$ cat config.mk
export PLATFORM = asap7
export DESIGN_NAME = grid_cell_sched
export DESIGN_NICKNAME = d
export VERILOG_FILES = /design/src/rtl/grid_pkg.sv /design/src/rtl/grid_idx_div.sv /design/src/rtl/grid_cell_sched.sv
export SDC_FILE = /design/constraint.sdc
export NUM_CORES = 1
export LEC_CHECK = 0
export BUFFER_PORTS_ARGS = -buffer_cell BUFx2_ASAP7_75t_R
export CAP_MARGIN = 0
export CORE_UTILIZATION = 52
export CORNER = WC
export DETAILED_ROUTE_END_ITERATION = 10
export PLACE_DENSITY = 0.82
export SLEW_MARGIN = 20
export SYNTH_ARGS = -nofsm -noshare
export SYNTH_HDL_FRONTEND = slang
export SYNTH_HIERARCHICAL = 1
export SYNTH_MINIMUM_KEEP_SIZE = 0
export SYNTH_SLANG_ARGS = --single-unit
$ cat constraint.sdc
# times in ps, capacitances in fF
create_clock -name clk -period 1760 [get_ports clk]
set_input_delay 176 -clock clk [delete_from_list [all_inputs] [get_ports clk]]
set_output_delay 176 -clock clk [all_outputs]
set_load 2 [all_outputs]
$ cat src/rtl/grid_pkg.sv
// Shared geometry and state encoding for the cell-grid write scheduler.
package grid_pkg;
    localparam int ROWS  = 90;
    localparam int COLS  = 120;
    localparam int ROW_W = $clog2(ROWS);
    localparam int COL_W = $clog2(COLS);
    localparam int CELLS = ROWS * COLS;

    typedef enum logic [1:0] {
        S_IDLE,
        S_DIV,
        S_WRITE,
        S_CLEAR
    } sched_state_t;
endpackage

$ cat src/rtl/grid_idx_div.sv
// Sequential restoring divider: linear cell index -> (row, col), one quotient bit per cycle.
module grid_idx_div #(
    parameter int ROWS  = 90,
    parameter int COLS  = 120,
    parameter int IDX_W = 16
) (
    input  logic                     clk,
    input  logic                     rst,
    input  logic                     start,
    input  logic [IDX_W-1:0]         idx,
    output logic                     done,
    output logic [$clog2(ROWS)-1:0]  row,
    output logic [$clog2(COLS)-1:0]  col
);
    localparam int RB = $clog2(ROWS);
    localparam int CB = $clog2(COLS);
    localparam int W  = IDX_W + RB;

    logic [W-1:0]  rem;
    logic [W-1:0]  rem_nxt;
    logic [W-1:0]  divisor;
    logic [RB-1:0] q;
    logic [RB-1:0] q_nxt;
    logic [RB-1:0] k;
    logic          busy;
    logic          fits;

    // The final step is exposed combinationally so the caller can register
    // the result on the same edge that completes the division.
    always_comb begin
        divisor = W'(COLS) << k;
        fits    = (rem >= divisor);
        rem_nxt = fits ? (rem - divisor) : rem;
        q_nxt   = q;
        if (fits) q_nxt[k] = 1'b1;
        done    = busy && (k == '0);
        row     = q_nxt;
        col     = rem_nxt[CB-1:0];
    end

    always_ff @(posedge clk) begin
        if (rst) begin
            busy <= 1'b0;
        end else if (start) begin
            rem  <= W'(idx);
            q    <= '0;
            k    <= RB'(RB - 1);
            busy <= 1'b1;
        end else if (busy) begin
            rem <= rem_nxt;
            q   <= q_nxt;
            k   <= k - 1'b1;
            if (k == '0) busy <= 1'b0;
        end
    end
endmodule

$ cat src/rtl/grid_cell_sched.sv
// Round-robin write scheduler for the cell grid: converts linear indices via
// the divider, issues single-cycle writes, and runs full-grid clear sweeps.
module grid_cell_sched #(
    parameter int ROWS  = 90,
    parameter int COLS  = 120,
    parameter int IDX_W = 16
) (
    input  logic                     clk,
    input  logic                     rst,
    input  logic [1:0]               req_valid,
    output logic [1:0]               req_ready,
    input  logic [IDX_W-1:0]         req_idx0,
    input  logic [IDX_W-1:0]         req_idx1,
    input  logic                     req_val0,
    input  logic                     req_val1,
    input  logic                     clear_req,
    output logic                     clear_busy,
    output logic                     wr_en,
    output logic [$clog2(ROWS)-1:0]  wr_row,
    output logic [$clog2(COLS)-1:0]  wr_col,
    output logic                     wr_val,
    output logic                     err
);
    import grid_pkg::*;

    localparam int ROW_BITS = $clog2(ROWS);
    localparam int COL_BITS = $clog2(COLS);
    localparam int NCELLS   = ROWS * COLS;

    sched_state_t        state;
    logic                last;
    logic                grant;
    logic                accept;
    logic                in_range;
    logic                clear_pend;
    logic                start_clear;
    logic [IDX_W-1:0]    sel_idx;
    logic                sel_val;
    logic                val_q;
    logic                div_start;
    logic                div_done;
    logic [ROW_BITS-1:0] div_row;
    logic [COL_BITS-1:0] div_col;

    always_comb begin
        grant = (req_valid == 2'b11) ? ~last : req_valid[1];
        sel_idx = grant ? req_idx1 : req_idx0;
        sel_val = grant ? req_val1 : req_val0;
        in_range = ({1'b0, sel_idx} < (IDX_W + 1)'(NCELLS));
        // clear_busy doubles as the pending flag while outside the sweep
        clear_pend = clear_busy && (state != S_CLEAR);
        start_clear = clear_req || clear_pend;
        accept = !rst && (state == S_IDLE) && !start_clear && (req_valid != 2'b00);
        div_start = accept && in_range;
        req_ready = 2'b00;
        if (accept) req_ready[grant] = 1'b1;
    end

    grid_idx_div #(
        .ROWS  (ROWS),
        .COLS  (COLS),
        .IDX_W (IDX_W)
    ) u_div (
        .clk   (clk),
        .rst   (rst),
        .start (div_start),
        .idx   (sel_idx),
        .done  (div_done),
        .row   (div_row),
        .col   (div_col)
    );

    always_ff @(posedge clk) begin
        if (rst) begin
            state      <= S_IDLE;
            last       <= 1'b1;
            wr_en      <= 1'b0;
            wr_row     <= '0;
            wr_col     <= '0;
            wr_val     <= 1'b0;
            err        <= 1'b0;
            clear_busy <= 1'b0;
            val_q      <= 1'b0;
        end else begin
            wr_en <= 1'b0;
            err   <= 1'b0;
            if (clear_req && state != S_CLEAR) clear_busy <= 1'b1;
            case (state)
                S_IDLE, S_WRITE: begin
                    if (start_clear) begin
                        state  <= S_CLEAR;
                        wr_en  <= 1'b1;
                        wr_row <= '0;
                        wr_col <= '0;
                        wr_val <= 1'b0;
                    end else if (accept) begin
                        last  <= grant;
                        val_q <= sel_val;
                        // out-of-range requests skip the divider and reuse WRITE
                        // as a one-cycle dead slot with no strobe
                        if (in_range) begin
                            state <= S_DIV;
                        end else begin
                            err   <= 1'b1;
                            state <= S_WRITE;
                        end
                    end else begin
                        state <= S_IDLE;
                    end
                end
                S_DIV: begin
                    if (div_done) begin
                        state  <= S_WRITE;
                        wr_en  <= 1'b1;
                        wr_row <= div_row;
                        wr_col <= div_col;
                        wr_val <= val_q;
                    end
                end
                S_CLEAR: begin
                    if (wr_row == ROW_BITS'(ROWS - 1) && wr_col == COL_BITS'(COLS - 1)) begin
                        state      <= S_IDLE;
                        clear_busy <= 1'b0;
                    end else begin
                        wr_en <= 1'b1;
                        if (wr_col == COL_BITS'(COLS - 1)) begin
                            wr_col <= '0;
                            wr_row <= wr_row + 1'b1;
                        end else begin
                            wr_col <= wr_col + 1'b1;
                        end
                    end
                end
                default: state <= S_IDLE;
            endcase
        end
    end
endmodule
== Word level (Yosys, flattened, before mapping) ==
Cells that the tools add are included.

* Word-level logic and storage cells: 115
* Input port bits: 39
* Register bits after elaboration: 60
* Output and inout bits: 20

* Reductions and logical operators: 28
* Equal/unequal tests: 12
* Shift operators: 1
* Bitwise gates (word level): 6
* $add $sub $neg: 4
* Muxes and demuxes: 43
* Magnitude comparators: 6

{| class="wikitable"
|+ Operator list
! operator !! number
|-
| two-way mux 7 bit || 10
|-
| two-way mux 23 bit || 2
|-
| one-hot mux 7 bit (3 select lines) || 2
|-
| two-way mux 16 bit || 2
|-
| >= comparator 23 bit || 1
|-
| << shifter 7 x 7 -> 23 bit, first input constant || 1
|-
| subtractor 23 bit || 1
|-
| < comparator 16 x 14 -> 1 bit, second input constant || 1
|-
| two-way mux 1 bit || 16
|-
| adder 7 x 1 -> 7 bit, second input constant || 2
|-
| equality test 7 bit, second input constant || 2
|-
| two-way mux 2 bit || 6
|-
| inequality test 2 bit, second input constant || 6
|-
| AND reduction 3 bit || 4
|-
| logical AND 1 bit || 10
|-
| nonzero test 2 bit || 4
|-
| >= comparator 7 x 1 -> 1 bit, second input constant || 1
|-
| logical NOT 7 bit || 1
|-
| < comparator 7 x 4 -> 1 bit, second input constant || 1
|-
| OR 7 bit || 1
|-
| subtractor 7 x 1 -> 7 bit, second input constant || 1
|-
| equality test 2 bit, second input constant || 3
|-
| one-hot mux 2 bit (3 select lines) || 1
|-
| inverter 1 bit || 5
|-
| 14 further kinds || 16
|}

== Longest topological paths before layout ==
Gate-level depths: netlist of run 1.

* Depth after elaboration: 9
* Mapped depth: 17
* Mapped depth without buffers: 14

== By module ==
Netlist of run 1, hierarchy kept.

{| class="wikitable"
|+ Modules (own cells, without submodules)
! module !! cells each !! sequential area each (um2) !! instances !! area each (um2)
|-
| grid_idx_div || 438 || 11.081 || 1 || 52.124
|-
| grid_cell_sched || 237 || 6.415 || 1 || 25.690
|}

== Worst setup path after synthesis of run 1 ==
No wires, ideal clock.

* Kind: register to register
* Start point: register u_div.k[6]
* End point: register wr_col[4]
* Path buffers: 2
* Cell stages (with the launch flop): 17
* Data required time: 1730.8 ps
* Data arrival time: 750.2 ps
* Library setup time: 29.2 ps
* Setup slack: 980.6 ps
* Clock period less this slack: 779.4 ps
* Cell sequence: DFFHQNx1 -> BUFx6f -> AND2x2 -> AND3x1 -> AO32x1 -> XNOR2x2 -> OR4x1 -> OA22x2 -> OA211x2 -> OAI21x1 -> OA211x2 -> XNOR2x1 -> BUFx2 -> AO32x1 -> NAND2x1 -> OA21x2 -> NOR2x1

* Cells in the longest elaborated chain, start to end: 5
* Elaborated cells between the ends (all ways): 10
* Those cells by class: 1 x add/sub; 1 x order compare; 1 x eq/ne; 1 x shift; 3 x mux; 3 x reduce/logical

{| class="wikitable"
|+ Ends and longest elaborated chain
! what !! line !! RTL
|-
| from (decl) || grid_idx_div.sv:24 || <nowiki>logic [RB-1:0] k;</nowiki>
|-
| from (signal assigned) || grid_idx_div.sv:47 || <nowiki>k <= RB'(RB - 1);</nowiki>
|-
| from (signal assigned) || grid_idx_div.sv:52 || <nowiki>k <= k - 1'b1;</nowiki>
|-
| << shifter 7 x 7 -> 23 bit * || grid_idx_div.sv:31 || <nowiki>divisor = W'(COLS) << k;</nowiki>
|-
| subtractor 23 bit or >= comparator 23 bit (tied branches) || grid_idx_div.sv:33, grid_idx_div.sv:32 ||
|-
| two-way mux 23 bit * || grid_idx_div.sv:33 || <nowiki>rem_nxt = fits ? (rem - divisor) : rem;</nowiki>
|-
| named net u_div.rem_nxt[4] || grid_idx_div.sv:20 || <nowiki>logic [W-1:0] rem_nxt;</nowiki>
|-
| two-way mux 7 bit * || grid_cell_sched.sv:112 || <nowiki>if (div_done) begin</nowiki>
|-
| one-hot mux 7 bit (3 select lines) * || grid_cell_sched.sv:88 || <nowiki>case (state)</nowiki>
|-
| to (signal assigned) || grid_cell_sched.sv:116 || <nowiki>wr_col <= div_col;</nowiki>
|-
| to (signal assigned) || grid_cell_sched.sv:130 || <nowiki>wr_col <= wr_col + 1'b1;</nowiki>
|-
| to (decl) || grid_cell_sched.sv:20 || <nowiki>output logic [$clog2(COLS)-1:0] wr_col,</nowiki>
|}

The timed path passes the listed nets; every way through them passes the cells marked *. The select of a mux whose other input is x is not followed.
A chain may end at the register's enable or synchronous reset.

== Worst setup path in the final report of run 1 ==
* Start point: register u_div.k[2]
* End point: register wr_col[4]

* Cells in the longest elaborated chain, start to end: 5
* Elaborated cells between the ends (all ways): 10
* Those cells by class: 1 x add/sub; 1 x order compare; 1 x eq/ne; 1 x shift; 3 x mux; 3 x reduce/logical

{| class="wikitable"
|+ Ends and longest elaborated chain
! what !! line !! RTL
|-
| << shifter 7 x 7 -> 23 bit * || grid_idx_div.sv:31 ||
|-
| subtractor 23 bit or >= comparator 23 bit (tied branches) || grid_idx_div.sv:33, grid_idx_div.sv:32 ||
|-
| two-way mux 23 bit * || grid_idx_div.sv:33 ||
|-
| named net div_col[4] || grid_cell_sched.sv:43 || <nowiki>logic [COL_BITS-1:0] div_col;</nowiki>
|-
| two-way mux 7 bit * || grid_cell_sched.sv:112 ||
|-
| one-hot mux 7 bit (3 select lines) * || grid_cell_sched.sv:88 ||
|}

Marks and branches as above.

==> key figures, run 1 <==
Floorplanning
  – Starting Density: 0.5248
  – Die Height: roughly 14 microns
  – Num rows: 45
  – I/O pin cnt: 59
  – DIE AREA: 202.6 sq um
  – Core Footprint: 148.3 sq um
  – Die X: 14.23 microns

Placed design
  – Routability Congestion: ~0.65
  – PortBufs: 58
  – Hpwl dp: 1320 microns
  – Placed cell count: slightly below 800
  – Area after DPL: 79.90 sq um

Setup path
  – Worst-path cell chain: BUFx2 -> AND5x1 -> NAND2x2 -> XNOR2x2 -> AND5x1 -> NAND2x1 -> OR5x1 -> OA211x2 -> OAI21x1 -> OA211x2 -> XNOR2x1 -> AO32x1 -> NAND2x1 -> OA21x2 -> NOR2x1
  – Worst reg2reg startpoint: u_div/k[2]
  – CP Launch Type: flip-flop
  – Max incr delay on CP: roughly 140 ps
  – Crit path DAT: 1036 ps
  – WP data required: 1830 ps
  – CP max-delay cell: DFFHQNx1
  – Crit Path Category: reg2reg
  – CP Capture Type: flip-flop
  – Critical Path Start: u_div/k[2]
  – CP max FO: 13

Clock network
  – CTS Buffer Depth: 2
  – H-tree levels: 3
  – Clk root buf: BUFx4
  – Worst skew pair latency: 92 ps
  – CTS sink cnt: 60
  – Number of hold buffers added after CTS: 0
  – Cts repair resizes: 0
  – Clk slew on worst S/H paths: 33 ps
  – CTS tree: done
  – Num CTS Buffers: 9
  – Post-CTS Setup Repair Bufs: 0

STA
  – Final setup viols: 0
  – Fmax: 1.035 GHz
  – Setup Skew: about 6.8 ps
  – Fin. max-slew vios: 0
  – Final hold slack: 82.16 ps
  – Crit path time final: 966.4 ps
  – Worst rel slew slack: 0.2240
  – Fin Setup TNS: 0 ps
  – RSZ-0062 raised after global routing: no
  – Final hold viol count: 0
  – Worst-Margin Slew: 248.3 ps
  – Period utilization: 0.5491

Power and ir drop
  – Total design power: 0.1728 mW
  – Clock power frac: 0.198
  – Power share of the sequential group: 0.296
  – Peak VDD IR: 0.6903 mV
  – Pleak: 1053 nW
  – Net Sw Frac: 0.3586
  – Internal power: 0.1098 mW
  – Comb power frac: 0.506
  – Psw: 0.06196 mW
  – Power per Cell Area: roughly 2100 mW/mm^2

Routing
  – Initial DRT Pass Iterations: 4
  – Final ANT Viol Nets: 0
  – Post-Route WL: 1755 microns
  – Routed len/inst: approximately 2.2 microns
  – Initial DRC Count: 161
  – DR vias: 6,406
  – Drt drc: 0
  – Vias per cell: 8.171

Yosys
  – Primary FF master, synth: DFFHQNx1
  – Seq/Total Area, Yosys: 0.2248
  – Post-synthesis register bit count: 60
  – Area of the mapped netlist: 77.81 sq um
  – YS warnings: 33
  – Synth cell types: 48
  – Syn avg cell area: roughly 0.12 sq um
  – Syn Inst Count: about 680
  – Ys async rst share: 0
  – Post-Syn Nets: 714

Layout
  – Fillers: 696
  – Fin nets: approximately 730
  – Finished Layout Cells: slightly below 800
  – Finished Cell Area: 82.38 sq um
  – Area growth, synth to finish: 5.865%
  – Most frequent cells in the layout: 76 x INVx1, 76 x AO21x1, 60 x DFFHQNx1, 60 x BUFx2, 46 x AND2x2
  – Antenna fix cells: 0
  – Register area: 17.50 sq um
  – Layout cell share with drive strength beyond 1: 0.3689
  – Multi-input logic area: 52.09 sq um

Flow run
  – Max-Cap Viols: 0

GRT
  – Number of global-route vias before repair: 5,661
  – Total Routing Usage GR: 0.1058
  – Overflow after GRT: 0
  – First-pass GRT wire length: approximately 2800 microns
  – Pin count of the biggest net entering global routing: 22

Worst hold path
  – Hold path start: u_div/q[5]
  – Worst Hold Class: reg2reg

Status
  – Status: completed
per-stage QoR:
step / setup WS (ps) / util
final: 793.6 / 0.5556
after global routing: 775.0 / 0.5556
after CTS: 805.9 / 0.5556
after detailed placement: 812.6 / 0.5388
after global placement: 832.6 / 0.5388
after floorplan: 980.6 / -
logic make-up (layout without fill, tap and decap cells):
group	after synthesis	in the layout	share of synthesized area
fa+ha+maj	7	7	0.01180
flops	60	60	0.2248
buf+inv	132	151	0.1057
simple gates	231	231	0.2801
xor+xnor	39	39	0.08076
compound gates	206	206	0.2968
flip-flops by register name, indices dropped and copies added, names as in the netlist:
signal and cells:
clear_busy 1, u_div/k 7, wr_col 7, last 1, wr_en 1, state 2
wr_val 1, val_q 1, err 1, u_div/rem 23, u_div/busy 1, wr_row 7
u_div/q 7
path summary, 6_finish.rpt:
check                                   to  slack [ps]  cells past startpoint
worst max-delay path             wr_col[4]         794                     15
worst min-delay path            u_div/q[5]          82                      1
worst max register to register   wr_col[4]         794                     15
worst min register to register  u_div/q[5]          82                      1
cells in the mapped netlist, drive strengths merged (10+ instances only):
cell type  count  area share
AO21          80       0.091
INV           77       0.043
DFFHQN        60        0.22
BUF           55       0.062
AND2          47       0.054
AND3          36       0.042
XNOR2         32       0.066
NOR2          28       0.031
NAND2         27       0.031
OA21          25       0.033
OR3           24       0.027
OA211         21       0.031
OR2           19       0.021
AND4          18       0.024
AO32          17       0.025
OAI21         13       0.019
OR4           13       0.017
AO221         10       0.019
AOI21         10       0.015
critical path: cells and delay by family, from the launching register on:
kind / cells / cell delay [ps]
and+or+nand+nor: 7 / 379
AOI/OAI and AO/OA: 5 / 241
DFF: 1 / 138
xor gates and xnor gates: 2 / 93
buffers and inverters: 1 / 86
per-layer routing:
metal | share of wire | routed length (microns) | up-vias | global-route usage
M1 | - | - | 2424 | -
M2 | 0.35 | 618 | 3357 | 0.2437
M3 | 0.48 | 848 | 567 | 0.2117
M4 | 0.13 | 230 | 58 | 0.02037
M5 | 0.033 | 58 | 0 | 0.03830
M6 | 0 | 0 | 0 | 0
M7 | 0 | 0 | - | 0
cell type report:
class / count / share of cell area
Inverter: 77 / 0.04106
Timing Repair Buffer: 59 / 0.05221
Tap cell: 90 / 0.03186
Sequential cell: 60 / 0.2124
Clock buffer: 15 / 0.03009
Multi-Input combinational cell: 483 / 0.6324
power groups by stage:
stage	clock network [mW]	registers, mW	logic, mW
2_1_floorplan	0	0.0467	0.0849
3_3_place_gp	0	0.0520	0.0855
3_5_place_dp	0	0.0520	0.0861
4_1_cts	0.0342	0.0509	0.0866
5_1_grt	0.0353	0.0516	0.0906
6_report	0.0341	0.0512	0.0875
Note: power is estimated with default switching activity, not from simulation.
==> run 2, diff against run 1 <==
clock period = 915 ps   (was 1760 ps; I/O delays follow)
==> key figures, run 2 (same netlist as run 1, synthesis figures left out) <==
Status
  – Status: completed

Setup path
  – Cells on worst reg2reg path: 14 (-1)
  – WP data required: 999 ps (-831 ps)
  – CP Capture Type: flip-flop
  – Crit path DAT: 961 ps (-75 ps)
  – Critical Path Start: u_div/k[4]
  – RR Endpoint: wr_col[4]
  – Flop2flop setup slack: 37 ps (-756 ps)
  – CP Launch Type: flip-flop
  – CP max FO: 15 (+2)
  – Worst reg2reg startpoint: u_div/k[4]
  – Crit Path Category: reg2reg

STA
  – Period utilization: 0.9593 (+0.4102)
  – Setup Skew: 8.259 ps (+1.503 ps)
  – Fin Setup TNS: 0 ps (unchanged)
  – RSZ-0062 raised after global routing: no
  – Crit path time final: 877.8 ps (-88.67 ps)
  – Final hold viol count: 0 (unchanged)
  – Final setup viols: 0 (unchanged)
  – Fmax: 1.139 GHz (+10%)
  – Worst rel slew slack: 0.3180 (+0.09400)
  – Final hold slack: 54.35 ps (-27.81 ps)
  – Fin. max-slew vios: 0 (unchanged)
  – Worst-Margin Slew: 218.2 ps (-30.08 ps)

Routing
  – DR vias: 6,556 (+2.3%)
  – Drt drc: 0 (unchanged)
  – Post-Route WL: 1788 microns (+1.9%)
  – Initial DRC Count: 204 (+27%)
  – Vias per cell: 8.257 (+1.1%)
  – WL M3: 836 microns (-1.4%)
  – M4 WL: 282 microns (+23%)
  – Initial DRT Pass Iterations: 4 (unchanged)
  – Final ANT Viol Nets: 0 (unchanged)
  – Routed len/inst: 2.252 microns (+0.60%)
  – M2 wire length: 614 microns (-0.65%)

Worst hold path
  – Hold Crit Endpoint: wr_row[6]
  – Hold path start: rst
  – Worst Hold Class: in2reg
  – Hold Path Stages: 2 (+1)

Floorplanning
  – Core Footprint: 148.3 sq um (unchanged)
  – Die Height: 14.23 microns (unchanged)
  – Starting Density: 0.5248 (unchanged)
  – I/O pin cnt: 59 (unchanged)
  – Num rows: 45 (unchanged)
  – DIE AREA: 202.6 sq um (unchanged)
  – Die X: 14.23 microns (unchanged)

Clock network
  – Clk slew on worst S/H paths: 33 ps (about the same)
  – Cts repair resizes: 0 (unchanged)
  – CTS Buffer Depth: 2 (unchanged)
  – CTS sink cnt: 60 (unchanged)
  – Clk root buf: BUFx4
  – Post-CTS Setup Repair Bufs: 0 (unchanged)
  – CTS tree: done
  – Worst skew pair latency: 95 ps (+2 ps)
  – Num CTS Buffers: 9 (unchanged)
  – Number of hold buffers added after CTS: 0 (unchanged)
  – H-tree levels: 3 (unchanged)

Layout
  – Fin nets: 738 (+1.2%)
  – Max FFs per register: 23 (unchanged)
  – Most frequent cells in the layout: 76 x INVx1, 76 x AO21x1, 66 x BUFx2
  – Layout cell share with drive strength beyond 1: 0.3778 (+0.008965)
  – Finished Layout Cells: 794 (+1.3%)
  – Reg with most FFs: u_div/rem
  – Antenna fix cells: 0 (unchanged)
  – Area growth, synth to finish: 6.952%
  – Final Util: 0.5613 (+0.005703)

GRT
  – First-pass GRT wire length: 2775 microns (+0.87%)
  – Pin count of the biggest net entering global routing: 22 (unchanged)
  – Total Routing Usage GR: 0.1081 (+0.002204)
  – Number of global-route vias before repair: 5,786 (+2.2%)
  – Overflow after GRT: 0 (unchanged)

Power and ir drop
  – Power per Cell Area: 4023 mW/mm^2 (+92%)
  – Peak VDD IR: 1.230 mV (+78%)
  – Pleak: 1072 nW (+1.8%)

Placed design
  – Routability Congestion: 0.6379 (-1.6%)
  – PortBufs: 58 (unchanged)
  – Hpwl dp: 1385 microns (+4.9%)
  – Placed cell count: 778 (+1.2%)

Flow run
  – Max-Cap Viols: 0 (unchanged)
[run 2: critical path, cell delays in order, from the launching register on]
cell      delay, ps
DFFHQNx1        146
AND5x1          144
OR2x2            64
AO32x1           52
AO22x2           47
OA31x2           46
AO21x2           36
AO21x2           42
OAI21x1          51
OA211x2          83
XNOR2x1          35
AO32x1           50
NAND2x1          17
OA21x2           39
NOR2x1           14
[run 2: cell type report]
| type | instances | area [sq um] |
|---|---|---|
| Fill cell | 723 | 65.06 |
| Multi-Input combinational cell | 483 | 52.09 |
| Sequential cell | 60 | 17.50 |
| Timing Repair Buffer | 68 | 4.986 |
| Inverter | 77 | 3.383 |
| Tap cell | 90 | 2.624 |
| Clock buffer | 15 | 2.522 |
| Clock inverter | 1 | 0.1166 |
[run 2: power by group]
part / internal, mW / total (mW) / switching (mW)
clock network: 0.0438 / 0.0683 / 0.0244
logic: 0.0908 / 0.170 / 0.0785
registers: 0.0785 / 0.0964 / 0.0178
total: 0.213 / 0.335 / 0.121
[run 2: worst max-delay path by stage]
| stage | to | cells after the start |
|---|---|---|
| final | wr_col[4] | 14 |
| after global placement | wr_col[4] | 14 |
| after detailed placement | wr_col[4] | 14 |
| after global routing | wr_col[4] | 14 |
| after floorplan | wr_col[4] | 16 |
| after CTS | wr_col[4] | 14 |
[run 2: metrics by stage]
stage | setup slack (ps) | instance area (sq um) | power, mW
final | 37.24 | 83.22 | 0.3348
after global routing | 16.22 | 83.22 | 0.3440
after CTS | 49.32 | 83.22 | 0.3328
after detailed placement | 57.69 | 80.58 | 0.2656
after global placement | 72.16 | 80.58 | 0.2633
after floorplan | 135.6 | 77.81 | 0.2521
[run 2: layer usage]
layer | vias up | part of all wire | global-route usage
M3 | 651 | 0.47 | 0.2107
M7 | - | 0 | 0
M5 | 0 | 0.030 | 0.03310
M6 | 0 | 0 | 0
M4 | 64 | 0.16 | 0.02835
M2 | 3399 | 0.34 | 0.2535
M1 | 2442 | - | -
==> run 3, diff against run 2 <==
SYNTH_HIERARCHICAL = unset   (was 1)
SYNTH_MINIMUM_KEEP_SIZE = unset   (was 0)
==> key figures, run 3 <==
Placed design
  – Routability Congestion: 0.5786 (-9.3%)
  – Pre-CTS WS: 73.20 ps (+15.51 ps)
  – PortBufs: 58 (unchanged)
  – Area after DPL: 83.18 sq um (+3.2%)
  – Hpwl dp: 1378 microns (-0.53%)

STA
  – Final worst slack: 48.56 ps (+11.32 ps)
  – Worst-Margin Slew: 215.3 ps (-2.942 ps)
  – Period utilization: 0.9469 (-0.01237)
  – Final setup viols: 0 (unchanged)
  – Fin. max-slew vios: 0 (unchanged)
  – RSZ-0062 raised after global routing: no
  – Crit path time final: 866.4 ps (-11.32 ps)
  – Final hold viol count: 0 (unchanged)
  – Fmax: 1.154 GHz (+1.3%)
  – Fin Setup TNS: 0 ps (unchanged)
  – Worst rel slew slack: 0.3272 (+0.009195)
  – Setup Skew: 7.965 ps (-0.2946 ps)

Setup path
  – Worst-path cell chain: BUFx2 -> INVx1 -> AND3x1 -> AO21x1 -> OR4x1 -> OA31x2 -> OA211x2 -> AO221x1 -> NAND2x2 -> AND5x1 -> OA21x2
  – CP Launch Type: flip-flop
  – Crit path DAT: 940 ps (-21 ps)
  – Worst path buffer plus inverter count: 2 (+2)
  – CP max FO: 33 (+18)
  – Max incr delay on CP: 123 ps (-22 ps)
  – WP data required: 989 ps (-10 ps)
  – CP max-delay cell: DFFHQNx1
  – Crit Path Category: reg2reg
  – Worst path top cell family by delay: simple AND/OR/NAND/NOR gates
  – CP Capture Type: flip-flop

Layout
  – Fin nets: 751 (+1.8%)
  – Fillers: 777 (+7.5%)
  – Most frequent cells in the layout: 68 x BUFx2, 66 x INVx1, 60 x DFFHQNx1
  – Reg with most FFs: u_div.rem
  – Max FFs per register: 23 (unchanged)
  – Area growth, synth to finish: 5.983%
  – Final Util: 0.5672 (+0.005941)
  – Register area: 17.50 sq um (unchanged)
  – Multi-input logic area: 54.89 sq um (+5.4%)
  – Layout cell share with drive strength beyond 1: 0.4240 (+0.04615)
  – Commonest non-fill, non-tap cell in the layout: BUFx2
  – Finished Cell Area: 85.22 sq um (+2.4%)
  – Antenna fix cells: 0 (unchanged)

Yosys
  – Cell taking the most area after synthesis: DFFHQNx1
  – Syn avg cell area: 0.1177 sq um (+2.1%)
  – Post-synthesis compound-gate area fraction: 0.2874 (-0.009398)
  – Post-Syn Nets: 722 (+1.1%)
  – Area share of the largest cell type after synthesis: 0.2176 (-0.007257)
  – Post-synthesis register bit count: 60 (unchanged)
  – Simple logic cell fraction of the synthesized area: 0.3095 (+0.02940)
  – Ranking of synthesized cells by area: DFFHQNx1 22%, OA21x2 6.3%, AO21x1 5.7%, XNOR2x2 5.2%, AND2x2 5.1%
  – Largest family of logic cells by synthesized area: simple AND/OR/NAND/NOR gates
  – Adder-cell share of the synthesized area: 0.01142 (-0.0003810)
  – XOR/XNOR Fraction of Synth Area: 0.07434 (-0.006414)
  – Ys async rst share: 0 (unchanged)
  – Commonest cells post-synth: 66 x INVx1, 60 x DFFHQNx1, 52 x AO21x1
  – Top-count cell post-synth: INVx1
  – Seq/Total Area, Yosys: 0.2176 (-0.007257)
  – YS warnings: 1 (-97%)
  – Syn Inst Count: 683 (+1.2%)
  – Synth cell types: 47 (-2.1%)
  – Primary FF master, synth: DFFHQNx1
  – Area of the mapped netlist: 80.41 sq um (+3.3%)

Routing
  – Vias per cell: 8.162 (-1.1%)
  – Final ANT Viol Nets: 0 (unchanged)
  – Initial DRC Count: 154 (-25%)
  – DR vias: 6,587 (+0.47%)
  – Post-Route WL: 1817 microns (+1.6%)
  – Routed len/inst: 2.252 microns (about the same)
  – Initial DRT Pass Iterations: 4 (unchanged)
  – Drt drc: 0 (unchanged)

Clock network
  – CTS sink cnt: 60 (unchanged)
  – Post-CTS Setup Repair Bufs: 0 (unchanged)
  – CTS tree: done
  – H-tree levels: 3 (unchanged)
  – Clk root buf: BUFx4
  – CTS Buffer Depth: 2 (unchanged)
  – Number of hold buffers added after CTS: 0 (unchanged)
  – Num CTS Buffers: 9 (unchanged)
  – Clk slew on worst S/H paths: 38 ps (+5 ps)
  – Worst skew pair latency: 96 ps (about the same)
  – Cts repair resizes: 0 (unchanged)

Power and ir drop
  – Peak VDD IR: 1.108 mV (-9.9%)
  – Pleak: 1096 nW (+2.3%)
  – Power per Cell Area: 3736 mW/mm^2 (-7.1%)

Status
  – Status: completed

Floorplanning
  – I/O pin cnt: 59 (unchanged)
  – DIE AREA: 208.4 sq um (+2.9%)
  – Die X: 14.44 microns (+1.4%)
  – Starting Density: 0.5352 (+0.01040)
  – Core Footprint: 150.2 sq um (+1.3%)
  – Die Height: 14.44 microns (+1.4%)
  – Num rows: 45 (unchanged)

Flow run
  – Max-Cap Viols: 0 (unchanged)

Worst hold path
  – Worst Hold Class: in2reg

GRT
  – First-pass GRT wire length: 2875 microns (+3.6%)
  – Total Routing Usage GR: 0.1049 (-0.003187)
  – Number of global-route vias before repair: 5,898 (+1.9%)
  – Pin count of the biggest net entering global routing: 34 (+55%)
  – Overflow after GRT: 0 (unchanged)
-- run 3: layout make-up --
type	instances	share of cell area
tap	90	0.03080
inverter	66	0.03388
clock buffer	11	0.01831
sequential	60	0.2053
multi-input combinational	504	0.6441
clock inverter	5	0.005646
timing repair buffer	71	0.06193
-- run 3: kinds of logic after synthesis --
| family | Yosys count |
|---|---|
| AOI/OAI and AO/OA | 200 |
| xor gates and xnor gates | 37 |
| adders and majority gates | 7 |
| buffers and inverters | 119 |
| DFF | 60 |
| and+or+nand+nor | 260 |
-- run 3: stage by stage --
stage	power, mW	hold WS, ps	instances
final	0.3184	45.58	807
after CTS	0.3161	45.62	807
after global placement	0.2600	78.16	791
after detailed placement	0.2624	80.81	791
after floorplan	0.2528	73.67	683
after global routing	0.3266	47.05	807
-- run 3: path summary, 6_finish.rpt --
check | end | start | slack [ps] | cells past startpoint
max reg2reg | u_div.q[1] | u_div.k[3] | 49 | 11
max | u_div.q[1] | u_div.k[3] | 49 | 11
min reg2reg | u_div.rem[2] | u_div.rem[2] | 82 | 1
min | wr_row[2] | rst | 46 | 2
-- run 3: where the power goes --
group / internal (mW) / leakage [nW] / total, mW / switching, mW
Sequential: 0.0828 / 172 / 0.102 / 0.0195
Clock: 0.0286 / 37.1 / 0.0554 / 0.0268
Combinational: 0.0876 / 887 / 0.161 / 0.0720
-- run 3: metal layers --
layer / global-route usage / wire length (microns)
M4: 0.03018 / 228
M7: 0 / 0
M3: 0.2041 / 878
M5: 0.02358 / 39
M2: 0.2523 / 670
M6: 0 / 0
